[src/rtl/iob_wishbone2iob.sv]
// Wishbone classic slave to IOb master bridge: one registered, single-outstanding
// transfer at a time, with an optional response timeout that reports a bus error.
module iob_wishbone2iob #(
  parameter int ADDR_W    = 32,
  parameter int DATA_W    = 32,
  parameter int TIMEOUT_W = 8,
  parameter int TIMEOUT   = 255
) (
  input  logic                clk_i,
  input  logic                arst_i,
  input  logic [ADDR_W-1:0]   wb_addr_i,
  input  logic [DATA_W/8-1:0] wb_select_i,
  input  logic                wb_we_i,
  input  logic                wb_cyc_i,
  input  logic                wb_stb_i,
  input  logic [DATA_W-1:0]   wb_data_i,
  output logic [DATA_W-1:0]   wb_data_o,
  output logic                wb_ack_o,
  output logic                wb_error_o,
  output logic                valid_o,
  output logic [ADDR_W-1:0]   address_o,
  output logic [DATA_W-1:0]   wdata_o,
  output logic [DATA_W/8-1:0] wstrb_o,
  input  logic [DATA_W-1:0]   rdata_i,
  input  logic                ready_i
);

  localparam logic                 TO_EN   = (TIMEOUT != 0);
  localparam logic [TIMEOUT_W-1:0] TO_LAST = TIMEOUT_W'(TIMEOUT - 1);

  typedef enum logic [1:0] {IDLE, REQ, ACK, ERR} state_t;

  state_t               state, state_nxt;
  logic [TIMEOUT_W-1:0] cnt;
  logic                 abort;
  logic                 we_r;

  always_ff @(posedge clk_i or posedge arst_i) begin
    if (arst_i) begin
      state     <= IDLE;
      address_o <= '0;
      wdata_o   <= '0;
      wstrb_o   <= '0;
      wb_data_o <= '0;
      we_r      <= 1'b0;
      cnt       <= '0;
      abort     <= 1'b0;
    end else begin
      state <= state_nxt;
      case (state)
        IDLE: if (wb_cyc_i && wb_stb_i) begin
          address_o <= wb_addr_i;
          wdata_o   <= wb_data_i;
          wstrb_o   <= wb_we_i ? wb_select_i : '0;
          we_r      <= wb_we_i;
          cnt       <= '0;
          abort     <= 1'b0;
        end
        REQ: begin
          cnt <= cnt + 1'b1;
          // The master may walk away mid-cycle; the IOb side still has to finish.
          if (!wb_cyc_i) abort <= 1'b1;
          if (ready_i && !abort && !we_r) wb_data_o <= rdata_i;
        end
        default: ;
      endcase
    end
  end

  always_comb begin
    state_nxt  = state;
    valid_o    = 1'b0;
    wb_ack_o   = 1'b0;
    wb_error_o = 1'b0;
    case (state)
      IDLE: if (wb_cyc_i && wb_stb_i) state_nxt = REQ;
      REQ: begin
        valid_o = 1'b1;
        // ready wins over an expiring timeout in the same cycle
        if (ready_i)                        state_nxt = abort ? IDLE : ACK;
        else if (TO_EN && (cnt == TO_LAST)) state_nxt = ERR;
      end
      ACK: begin
        wb_ack_o  = 1'b1;
        state_nxt = IDLE;
      end
      ERR: begin
        wb_error_o = !abort;
        state_nxt  = IDLE;
      end
      default: state_nxt = IDLE;
    endcase
  end

endmodule

[config.mk]
export PLATFORM = ihp-sg13g2
export DESIGN_NAME = iob_wishbone2iob
export DESIGN_NICKNAME = d
export VERILOG_FILES = /design/src/rtl/iob_wishbone2iob.sv
export SDC_FILE = /design/constraint.sdc
export NUM_CORES = 1
export LEC_CHECK = 0
export BUFFER_PORTS_ARGS = -buffer_cell sg13g2_buf_4
export CELL_PAD_IN_SITES_DETAIL_PLACEMENT = 1
export CELL_PAD_IN_SITES_GLOBAL_PLACEMENT = 1
export CORE_MARGIN = 24
export CORE_UTILIZATION = 39
export DETAILED_ROUTE_END_ITERATION = 8
export MAX_ROUTING_LAYER = Metal4
export PLACE_DENSITY = 0.86
export SLEW_MARGIN = 40
export SYNTH_ARGS = -nofsm -noshare
export SYNTH_HDL_FRONTEND = slang
export SYNTH_SLANG_ARGS = --single-unit
[constraint.sdc]
create_clock -name clk_i -period 3 [get_ports clk_i]
set_clock_uncertainty 0.15 [all_clocks]
set_input_delay 0.45 -clock clk_i [delete_from_list [all_inputs] [get_ports clk_i]]
set_output_delay 0.45 -clock clk_i [all_outputs]
set_load 0.1 [all_outputs]
==> results of run 1 <==
-- cell families (layout without fill, tap and decap cells) --
logic type | after synthesis | count (layout)
XOR/XNOR | 6 | 6
multiplexers | 97 | 97
flip-flops | 112 | 112
buffers and inverters | 20 | 267
AO/OA/AOI/OAI | 11 | 11
AND/OR/NAND/NOR | 33 | 33
-- layout by cell type (no fill, tap or decap) --
| cell | netlist | layout |
|---|---|---|
| a21o_1 | 1 | 1 |
| a21oi_1 | 2 | 2 |
| a22oi_1 | 1 | 1 |
| and2_1 | 2 | 2 |
| and3_1 | 1 | 1 |
| buf_1 | 1 | 32 |
| buf_16 | 0 | 16 |
| buf_2 | 7 | 1 |
| buf_4 | 0 | 208 |
| buf_8 | 4 | 2 |
| dfrbpq_1 | 112 | 112 |
| inv_1 | 8 | 8 |
| mux2_1 | 95 | 95 |
| mux2_2 | 2 | 2 |
| nand2_1 | 4 | 4 |
| nand2b_1 | 1 | 1 |
| nand2b_2 | 1 | 1 |
| nand3_1 | 6 | 6 |
| nand4_1 | 4 | 4 |
| nor2_1 | 7 | 7 |
| nor2b_1 | 2 | 2 |
| nor3_1 | 2 | 2 |
| nor3_2 | 1 | 1 |
| o21ai_1 | 7 | 7 |
| or3_2 | 1 | 1 |
| or4_1 | 1 | 1 |
| xnor2_1 | 1 | 1 |
| xor2_1 | 5 | 5 |
-- layer usage --
| metal | vias up | global-route usage, % |
|---|---|---|
| Metal2 | 1478 | 21.0 |
| Metal4 | 0 | 0 |
| Metal5 | - | - |
| Metal1 | 1563 | - |
| Metal3 | 26 | 10.4 |
-- synthesized netlist by cell type, types with 2 or more instances --
cell type    n  share of area (%)
dfrbpq_1   112                 69
mux2_1      95                 22
inv_1        8               0.55
buf_2        7               0.80
nor2_1       7               0.64
o21ai_1      7               0.80
nand3_1      6               0.68
xor2_1       5               0.91
buf_8        4                1.2
nand2_1      4               0.36
nand4_1      4               0.55
a21oi_1      2               0.23
and2_1       2               0.23
mux2_2       2               0.50
nor2b_1      2               0.23
nor3_1       2               0.23
-- power breakdown --
part           internal (uW)  switching [uW]
clock                    798             405
sequential              2680             199
combinational            798            1950
-- registers in the layout (all words and copies together) (netlist names) --
signal,cells
cnt,8
address_o,32
wdata_o,32
wstrb_o,4
state,2
we_r,1
wb_data_o,32
abort,1
-- critical path: cells and delay by family --
family | cells | cell delay [ns]
multiplexers | 1 | 0.21
AND/OR/NAND/NOR | 2 | 0.50
buffers and inverters | 4 | 0.64
-- stage by stage --
stage / utilization, % / instance area (um^2) / total power (uW)
after global routing: 59.4 / 11800 / 7030
after CTS: 59.4 / 11800 / 6880
after detailed placement: 55.6 / 11100 / 5660
final: 59.4 / 11800 / 6830
after floorplan: - / 7970 / 4820
after global placement: 55.6 / 11100 / 5620
-- cell type report --
type                    count  area, um^2  area share [%]
flip-flops and latches    112        5490            46.4
repair buffers            242        3280            27.8
multi-input cells         147        2270            19.2
clock buffers              17         749            6.33
inverters                   8        43.5           0.368
-- worst max-delay path by stage --
| stage | cells past startpoint | end |
|---|---|---|
| 5_1_grt | 4 | wdata_o[0] |
| 4_1_cts | 7 | wdata_o[19] |
| 3_3_place_gp | 7 | wdata_o[17] |
| 3_5_place_dp | 7 | wdata_o[19] |
| 2_1_floorplan | 1 | abort |
| 6_report | 7 | wdata_o[19] |
==> reports/results.txt, run 1 <==
Outcome: finished with violations
Violated checks: max-fanout violations
Pins over their fanout limit: 1
Post-CTS Hold Fix Bufs: 0
Setup crit end kind: flip-flop
Worst hold path depth: 2
Area added between synthesis and finish: 48.6%
Ys flop type: dfrbpq_1
Layout cell share with drive strength beyond 1: 44.1%
Worst endpoint data arrival time: 1.80 ns
Synthesized-area fraction occupied by xor and xnor cells: 1.09%
Routed wire length on Metal3: 8050 um
Residual overflow from global routing: 0
Sequential area share after synthesis: 68.9%
Total standard cell area after synthesis: 7970 um^2
Area share of and/or/nand/nor cells after synthesis: 3.94%
Worst reg2reg path endpoint: wdata_o[19]
# Max-Cap Violations: 0
Final setup fails: 0
Starting density of the core: 39.9%
Pins over their slew limit: 0
Total die area: 36400 um^2
Worst r2r src: state[0]
Post-Route Hold Slack: 0.156 ns
Worst hold path type: reg2reg
Hold Path Origin: wstrb_o[2]
Tightest slew margin relative to the limit: 77.7%
Die boundary height: 191 um
Maximum number of pins on one net before global-route repair: 17
Via count of the first global-routing pass: 3405
Number of nets in the final layout: 634
CTS tree: done
Unrepaired setup endpoints after global routing: false
Slowest Stage Delay on Critical Path: 0.44 ns
Bufs on Longest Clock Path: 2
Vias after detailed routing: 3067
Io pins: 209
Final Hold Violating Endpoints: 0
Vias per cell: 5.83
Max H-tree Level: 4
Detailed-route wire length per cell: 39.2 um
Critical path launch point type: input pin
DP Wirelength: 17300 um
Post-detailed-route DRC marker count: 0
Detail Route Antenna Nets: 0
Maximum operating frequency: 0.563 GHz
Multiplexer fraction of the synthesized cell area: 22.1%
Number of cell instances on the worst register-to-register path: 5
Filler Cell Count: 1103
Count of cells resized by post-cts repair: 0
Clock Root Buffer: buf_8
Worst-path clk slew: 0.03 ns
Highest signal layer in the routed design: Metal4
Final routed wirelength across all metal layers: 20600 um
Start-to-end type of the worst setup path: in2reg
Power per unit of standard cell area: 577 nW/um^2
Number of CTS-inserted buffers: 17
Shortest clock period the worst path allows after layout: 1.78 ns
Routed Metal2 length: 12500 um
Setup slack of the worst register-to-register path: 1.26 ns
Worst-path maximum fanout: 7
Later-pin clock latency in the skew report: 0.29 ns
Slowest stage cell, crit path: nor3_1
Register bit total from synthesis: 112
Worst Setup Slack, final: 1.22 ns
Number of sinks driven by the clock tree: 112
WP data required: 3.02 ns
Die Span X: 191 um
Number of placed instances with taps included: 509
Part of the cycle the worst path needs: 59.2%
Number of distinct library cells after synthesis: 26
Antenna violations before repair: 0
Setup Fix Bufs, Post-CTS: 0
Final non-filler cell total: 526
Max rail drop VDD: 4.31 mV
Number of synthesis warnings: 1
Cell count after synthesis: 279
First-pass GRT wire length: 29400 um
First-pass DRT Iterations: 4
Compound-Gate Fraction of Synth Area: 1.32%
Worst Setup SP: wb_stb_i
Syn nets: 385
Slew at the pin closest to its max-slew limit: 0.558 ns
Setup TNS: 0 ns
Post-place setup slack: 0.915 ns
Syn_area_per_cell: 28.5 um^2
Main combinational cell family by area after synthesis: multiplexers
Overall track demand over capacity in global routing: 10.5%
Starting DRC count in detailed routing: 186
Total number of tap cells: 0
Cells along the critical path: buf_4 -> nand2_1 -> nor3_1 -> buf_8 -> buf_2 -> buf_1 -> mux2_1
Metal4 routed WL: 69 um
# port buffers: 208
Endpoint with the worst hold slack: wstrb_o[2]
Placeable core area: 19900 um^2
Placer Congestion: 0.729
Number of antenna diodes: 0
Static Leak: 0.579 uW
# rows: 37
Power figures use the tool's default switching activity.
==> inputs of run 2 (changes only) <==
- clock period: 3 -> 1.8 ns (I/O delays scaled with it)
==> run 2 against run 1 <==
Highest routed layer unchanged. Critical path type unchanged. Core utilization rose by 4.2 points. Combinational power up 71%. Routed wire length grew 13%. First-iteration DRC count down 25%. The flow still finishes with violations (max-fanout violations). Sequential share of layout area down 3.1 points. Register-to-register slack worse by 0.90 ns.
==> reports/results.txt, run 2 (same netlist as run 1, synthesis figures left out) <==
Outcome: finished with violations
Violated checks: max-fanout violations
Maximum operating frequency: 0.628 GHz
Total die area: 36400 um^2
Io pins: 209
Power per unit of standard cell area: 909 nW/um^2
Number of CTS-inserted buffers: 17
Total number of tap cells: 0
Detailed-route wire length per cell: 40.2 um
Worst-path clk slew: 0.03 ns
First-pass GRT wire length: 30000 um
DP Wirelength: 17700 um
Final Hold Violating Endpoints: 0
Bufs on Longest Clock Path: 2
Overall track demand over capacity in global routing: 10.7%
# Max-Cap Violations: 0
Start-to-end type of the worst setup path: in2reg
Number of sinks driven by the clock tree: 112
Detail Route Antenna Nets: 0
Placeable core area: 19900 um^2
Most common cell after layout, fill and taps aside: buf_4
Max H-tree Level: 4
Count of cells resized by post-cts repair: 0
Routed Metal2 length: 14600 um
Most frequent cells in the layout: 212 x buf_4, 112 x dfrbpq_1, 95 x mux2_1, 46 x dlygate4sd3_1, 27 x buf_1
Vias after detailed routing: 3308
CTS tree: done
Layout cell share with drive strength beyond 1: 42.1%
Filler Cell Count: 1058
Worst-path maximum fanout: 7
# port buffers: 208
Starting density of the core: 39.9%
Area added between synthesis and finish: 59.2%
Setup TNS: 0 ns
Number of cell instances on the worst register-to-register path: 4
Maximum number of pins on one net before global-route repair: 17
First-pass DRT Iterations: 4
Pins over their slew limit: 0
Setup crit end kind: flip-flop
Final non-filler cell total: 577
Combinational share of power: 40.6%
P_int: 7200 uW
Setup Fix Bufs, Post-CTS: 0
Critical path launch point type: input pin
Die boundary height: 191 um
Worst hold path type: in2reg
Proportion of power drawn by flip-flops and latches: 41.8%
Number of nets in the final layout: 685
Worst hold path depth: 2
Later-pin clock latency in the skew report: 0.29 ns
Tightest slew margin relative to the limit: 85.1%
Static Leak: 0.539 uW
Unrepaired setup endpoints after global routing: false
Via count of the first global-routing pass: 3523
Antenna violations before repair: 0
Die Span X: 191 um
Worst Setup Slack, final: 0.208 ns
Placer Congestion: 0.722
Final routed wirelength across all metal layers: 23200 um
WP data required: 1.83 ns
Number of antenna diodes: 0
Shortest clock period the worst path allows after layout: 1.59 ns
Starting DRC count in detailed routing: 139
Final Cell Area: 12700 um^2
Switching Share: 37.6%
Post-detailed-route DRC marker count: 0
Max rail drop VDD: 9.53 mV
Placed Instance Area: 11200 um^2
Part of the cycle the worst path needs: 88.4%
Slew at the pin closest to its max-slew limit: 0.373 ns
Clock power frac: 17.6%
Final setup fails: 0
Routed wire length on Metal3: 8380 um
Post-place setup slack: 0.269 ns
# rows: 37
Metal4 routed WL: 188 um
Pins over their fanout limit: 1
Clock Root Buffer: buf_8
Number of placed instances with taps included: 514
Vias per cell: 5.73
Biggest registers after layout: address_o x32, wb_data_o x32, wdata_o x32
Residual overflow from global routing: 0
Worst endpoint data arrival time: 1.62 ns
Post-CTS Hold Fix Bufs: 9
Switching component of the power: 4330 uW
[run 2: changes by cell type in the layout (fill, tap and decap cells not counted)]
| cell | delta |
|---|---|
| dlygate4sd3_1 | +46 |
| buf_1 | -5 |
| buf_2 | +5 |
| buf_4 | +4 |
| buf_8 | +1 |
| inv_1 | -1 |
| inv_2 | +1 |
[run 2: stage by stage]
stage	utilization, %	hold WS, ns	total power, uW
final	63.6	0.0159	11500
after detailed placement	56.1	0.147	9460
after floorplan	-	0.121	8020
after global routing	63.6	-0.00370	11900
after CTS	60.6	0.000215	11500
after global placement	56.1	0.140	9370
[run 2: critical path, stage by stage]
cell and delay, ns:
dlygate4sd3_1 0.35, buf_4 0.09, nand2_1 0.06, nor3_1 0.31
buf_8 0.18, buf_1 0.17, mux2_1 0.20
[run 2: power groups by stage]
stage	sequential (uW)	combinational, uW	clock [uW]
global route	4900	4820	2140
detailed placement	4840	4620	0
finish	4820	4680	2020
CTS	4810	4640	2040
global placement	4800	4560	0
floorplan	7400	622	0
[run 2: worst paths after layout]
path | to | startpoint | slack [ns]
max in group asynchronous | address_o[10] | arst_i | 0.87
min | wdata_o[30] | wb_data_i[30] | 0.02
max reg2reg | wb_data_o[28] | state[1] | 0.36
min reg2reg | abort | abort | 0.16
max | wdata_o[0] | wb_cyc_i | 0.21
min in group asynchronous | address_o[13] | arst_i | 0.05
[run 2: per-layer routing]
layer	vias to the layer above	share of wire, %	track usage [%]
Metal1	1675	-	-
Metal2	1611	63	21.3
Metal3	22	36	10.5
Metal4	0	0.81	0.209
Metal5	-	0	-
[run 2: cell type report]
type	count	area [um^2]	area share, %
flip-flops and latches	112	5490	43.3
repair buffers	293	4130	32.5
multi-input cells	147	2270	17.9
clock buffers	17	749	5.91
inverters	8	45.4	0.358
==> inputs of run 3 (changes only) <==
- REMOVE_ABC_BUFFERS: default -> 1
==> run 3 against run 2 <==
The run still ends with max-fanout violations unresolved. Non-clock buffer count increased by 1. Via count is 2.2% lower. Global-route usage fell by 0.26 points. Critical path depth rose by 1. Sequential cell count is the same. Worst hold slack got worse by 0.0025 ns. Routed wire length shrank 5.9%. Sequential power about the same. Sequential share of layout area rose by 0.11 points. Power down 0.65%. Largest cell class unchanged.
==> reports/results.txt, run 3 (same netlist as run 1, synthesis figures left out) <==
Routed wire length on Metal3: 10100 um
Critical path launch point type: input pin
Vias per cell: 5.60
Maximum number of pins on one net before global-route repair: 17
Tightest slew margin relative to the limit: 87.4%
Hold Path Origin: wb_we_i
Number of antenna diodes: 0
Max H-tree Level: 4
Die boundary height: 191 um
Final setup fails: 0
Detailed-route wire length per cell: 37.8 um
Violated checks: max-fanout violations
Number of placed instances with taps included: 518
Pins over their fanout limit: 1
Outcome: finished with violations
Io pins: 209
Worst r2r src: state[1]
Static Leak: 0.541 uW
Start-to-end type of the worst setup path: in2reg
Total die area: 36400 um^2
Slowest Stage Delay on Critical Path: 0.35 ns
Layout cell share with drive strength beyond 1: 42.0%
Post-detailed-route DRC marker count: 0
Dominant delay contributor by cell family on the critical path: buffers and inverters
Unrepaired setup endpoints after global routing: false
Part of the cycle the worst path needs: 87.9%
Slew at the pin closest to its max-slew limit: 0.316 ns
# Max-Cap Violations: 0
First-pass DRT Iterations: 4
Metal4 routed WL: 207 um
Number of nets in the final layout: 686
Final non-filler cell total: 578
# rows: 37
Post-Route Hold Slack: 0.0134 ns
Area added between synthesis and finish: 58.8%
Overall track demand over capacity in global routing: 10.4%
Core occupancy in the finished layout: 63.4%
Later-pin clock latency in the skew report: 0.29 ns
Worst path buffer plus inverter count: 5
Die Span X: 191 um
Worst hold path depth: 3
Worst-path maximum fanout: 8
Clock Root Buffer: buf_8
Starting DRC count in detailed routing: 162
Worst endpoint data arrival time: 1.61 ns
Setup crit end kind: flip-flop
Routed Metal2 length: 11500 um
Count of cells resized by post-cts repair: 0
Worst-path clk slew: 0.03 ns
Slowest stage cell, crit path: dlygate4sd3_1
Max rail drop VDD: 9.51 mV
Endpoint with the worst hold slack: wstrb_o[3]
Number of cell instances on the worst register-to-register path: 4
Worst reg2reg path endpoint: wb_data_o[28]
Power per unit of standard cell area: 906 nW/um^2
Bufs on Longest Clock Path: 2
Most common cell after layout, fill and taps aside: buf_4
Starting density of the core: 39.9%
CTS tree: done
Residual overflow from global routing: 0
Detail Route Antenna Nets: 0
Placeable core area: 19900 um^2
Cells along the critical path: dlygate4sd3_1 -> buf_4 -> nand2_1 -> nor3_1 -> buf_2 -> buf_2 -> buf_1 -> mux2_1
Placed Instance Area: 11200 um^2
Number of CTS-inserted buffers: 17
Total number of tap cells: 0
First-pass GRT wire length: 29300 um
Final routed wirelength across all metal layers: 21800 um
Most frequent cells in the layout: 210 x buf_4, 112 x dfrbpq_1, 95 x mux2_1, 43 x dlygate4sd3_1, 30 x buf_1
Most common cell type on the critical path: buf_2
Worst hold path type: in2reg
Antenna violations before repair: 0
Maximum operating frequency: 0.632 GHz
Shortest clock period the worst path allows after layout: 1.58 ns
Vias after detailed routing: 3236
WP data required: 1.82 ns
Pins over their slew limit: 0
Setup slack of the worst register-to-register path: 0.38 ns
Via count of the first global-routing pass: 3624
Final Hold Violating Endpoints: 0
Number of sinks driven by the clock tree: 112
Placer Congestion: 0.754
DP Wirelength: 17100 um
Final Cell Area: 12600 um^2
Biggest registers after layout: address_o x32, wb_data_o x32, wdata_o x32
# port buffers: 208
Number of stages on the worst setup path: 8
==> run 3: cell type report <==
cell class	instances	area, um^2
fillers	1072	7290
inverters	8	43.5
clock buffers	17	749
repair buffers	294	4100
multi-input cells	147	2270
flip-flops and latches	112	5490
==> run 3: how the worst max path moves through the flow <==
stage | startpoint | to | slack [ns]
finish | wb_cyc_i | wdata_o[15] | 0.22
global route | wb_cyc_i | wdata_o[15] | 0.14
CTS | wb_cyc_i | address_o[15] | 0.26
detailed placement | wb_stb_i | address_o[29] | 0.31
global placement | wb_stb_i | wdata_o[15] | 0.34
floorplan | wb_stb_i | address_o[0] | -2.66
==> run 3: metal layers <==
metal | global-route usage, % | share of wire [%] | vias to the layer above
Metal1 | - | - | 1675
Metal2 | 17.3 | 53 | 1541
Metal3 | 13.0 | 46 | 20
Metal4 | 0.209 | 0.95 | 0
Metal5 | - | 0 | -
==> run 3: per-stage QoR <==
| stage | power [uW] | TNS [ns] | setup slack [ns] |
|---|---|---|---|
| after floorplan | 8110 | -279.21 | -2.66 |
| after global placement | 9370 | 0 | 0.340 |
| after detailed placement | 9430 | 0 | 0.314 |
| after CTS | 11500 | 0 | 0.256 |
| after global routing | 11800 | 0 | 0.142 |
| final | 11500 | 0 | 0.217 |
==> run 3: where the power goes <==
part           switching [uW]  total (uW)  internal (uW)
clock network             666        2000           1330
logic                    3260        4640           1390
registers                 339        4810           4470
==> run 3: timing repair <==
item,4_1_cts,5_1_grt
setup buffers,0,0
hold buffers,12,31
hold endpoints to repair,12,31
==> run 3: worst register-to-register path: cells and delay by family (launching register included) <==
kind | cells | stage delay, ns
multiplexers | 1 | 0.21
flip-flops | 1 | 0.21
buffers and inverters | 1 | 0.24
AND/OR/NAND/NOR | 2 | 0.50
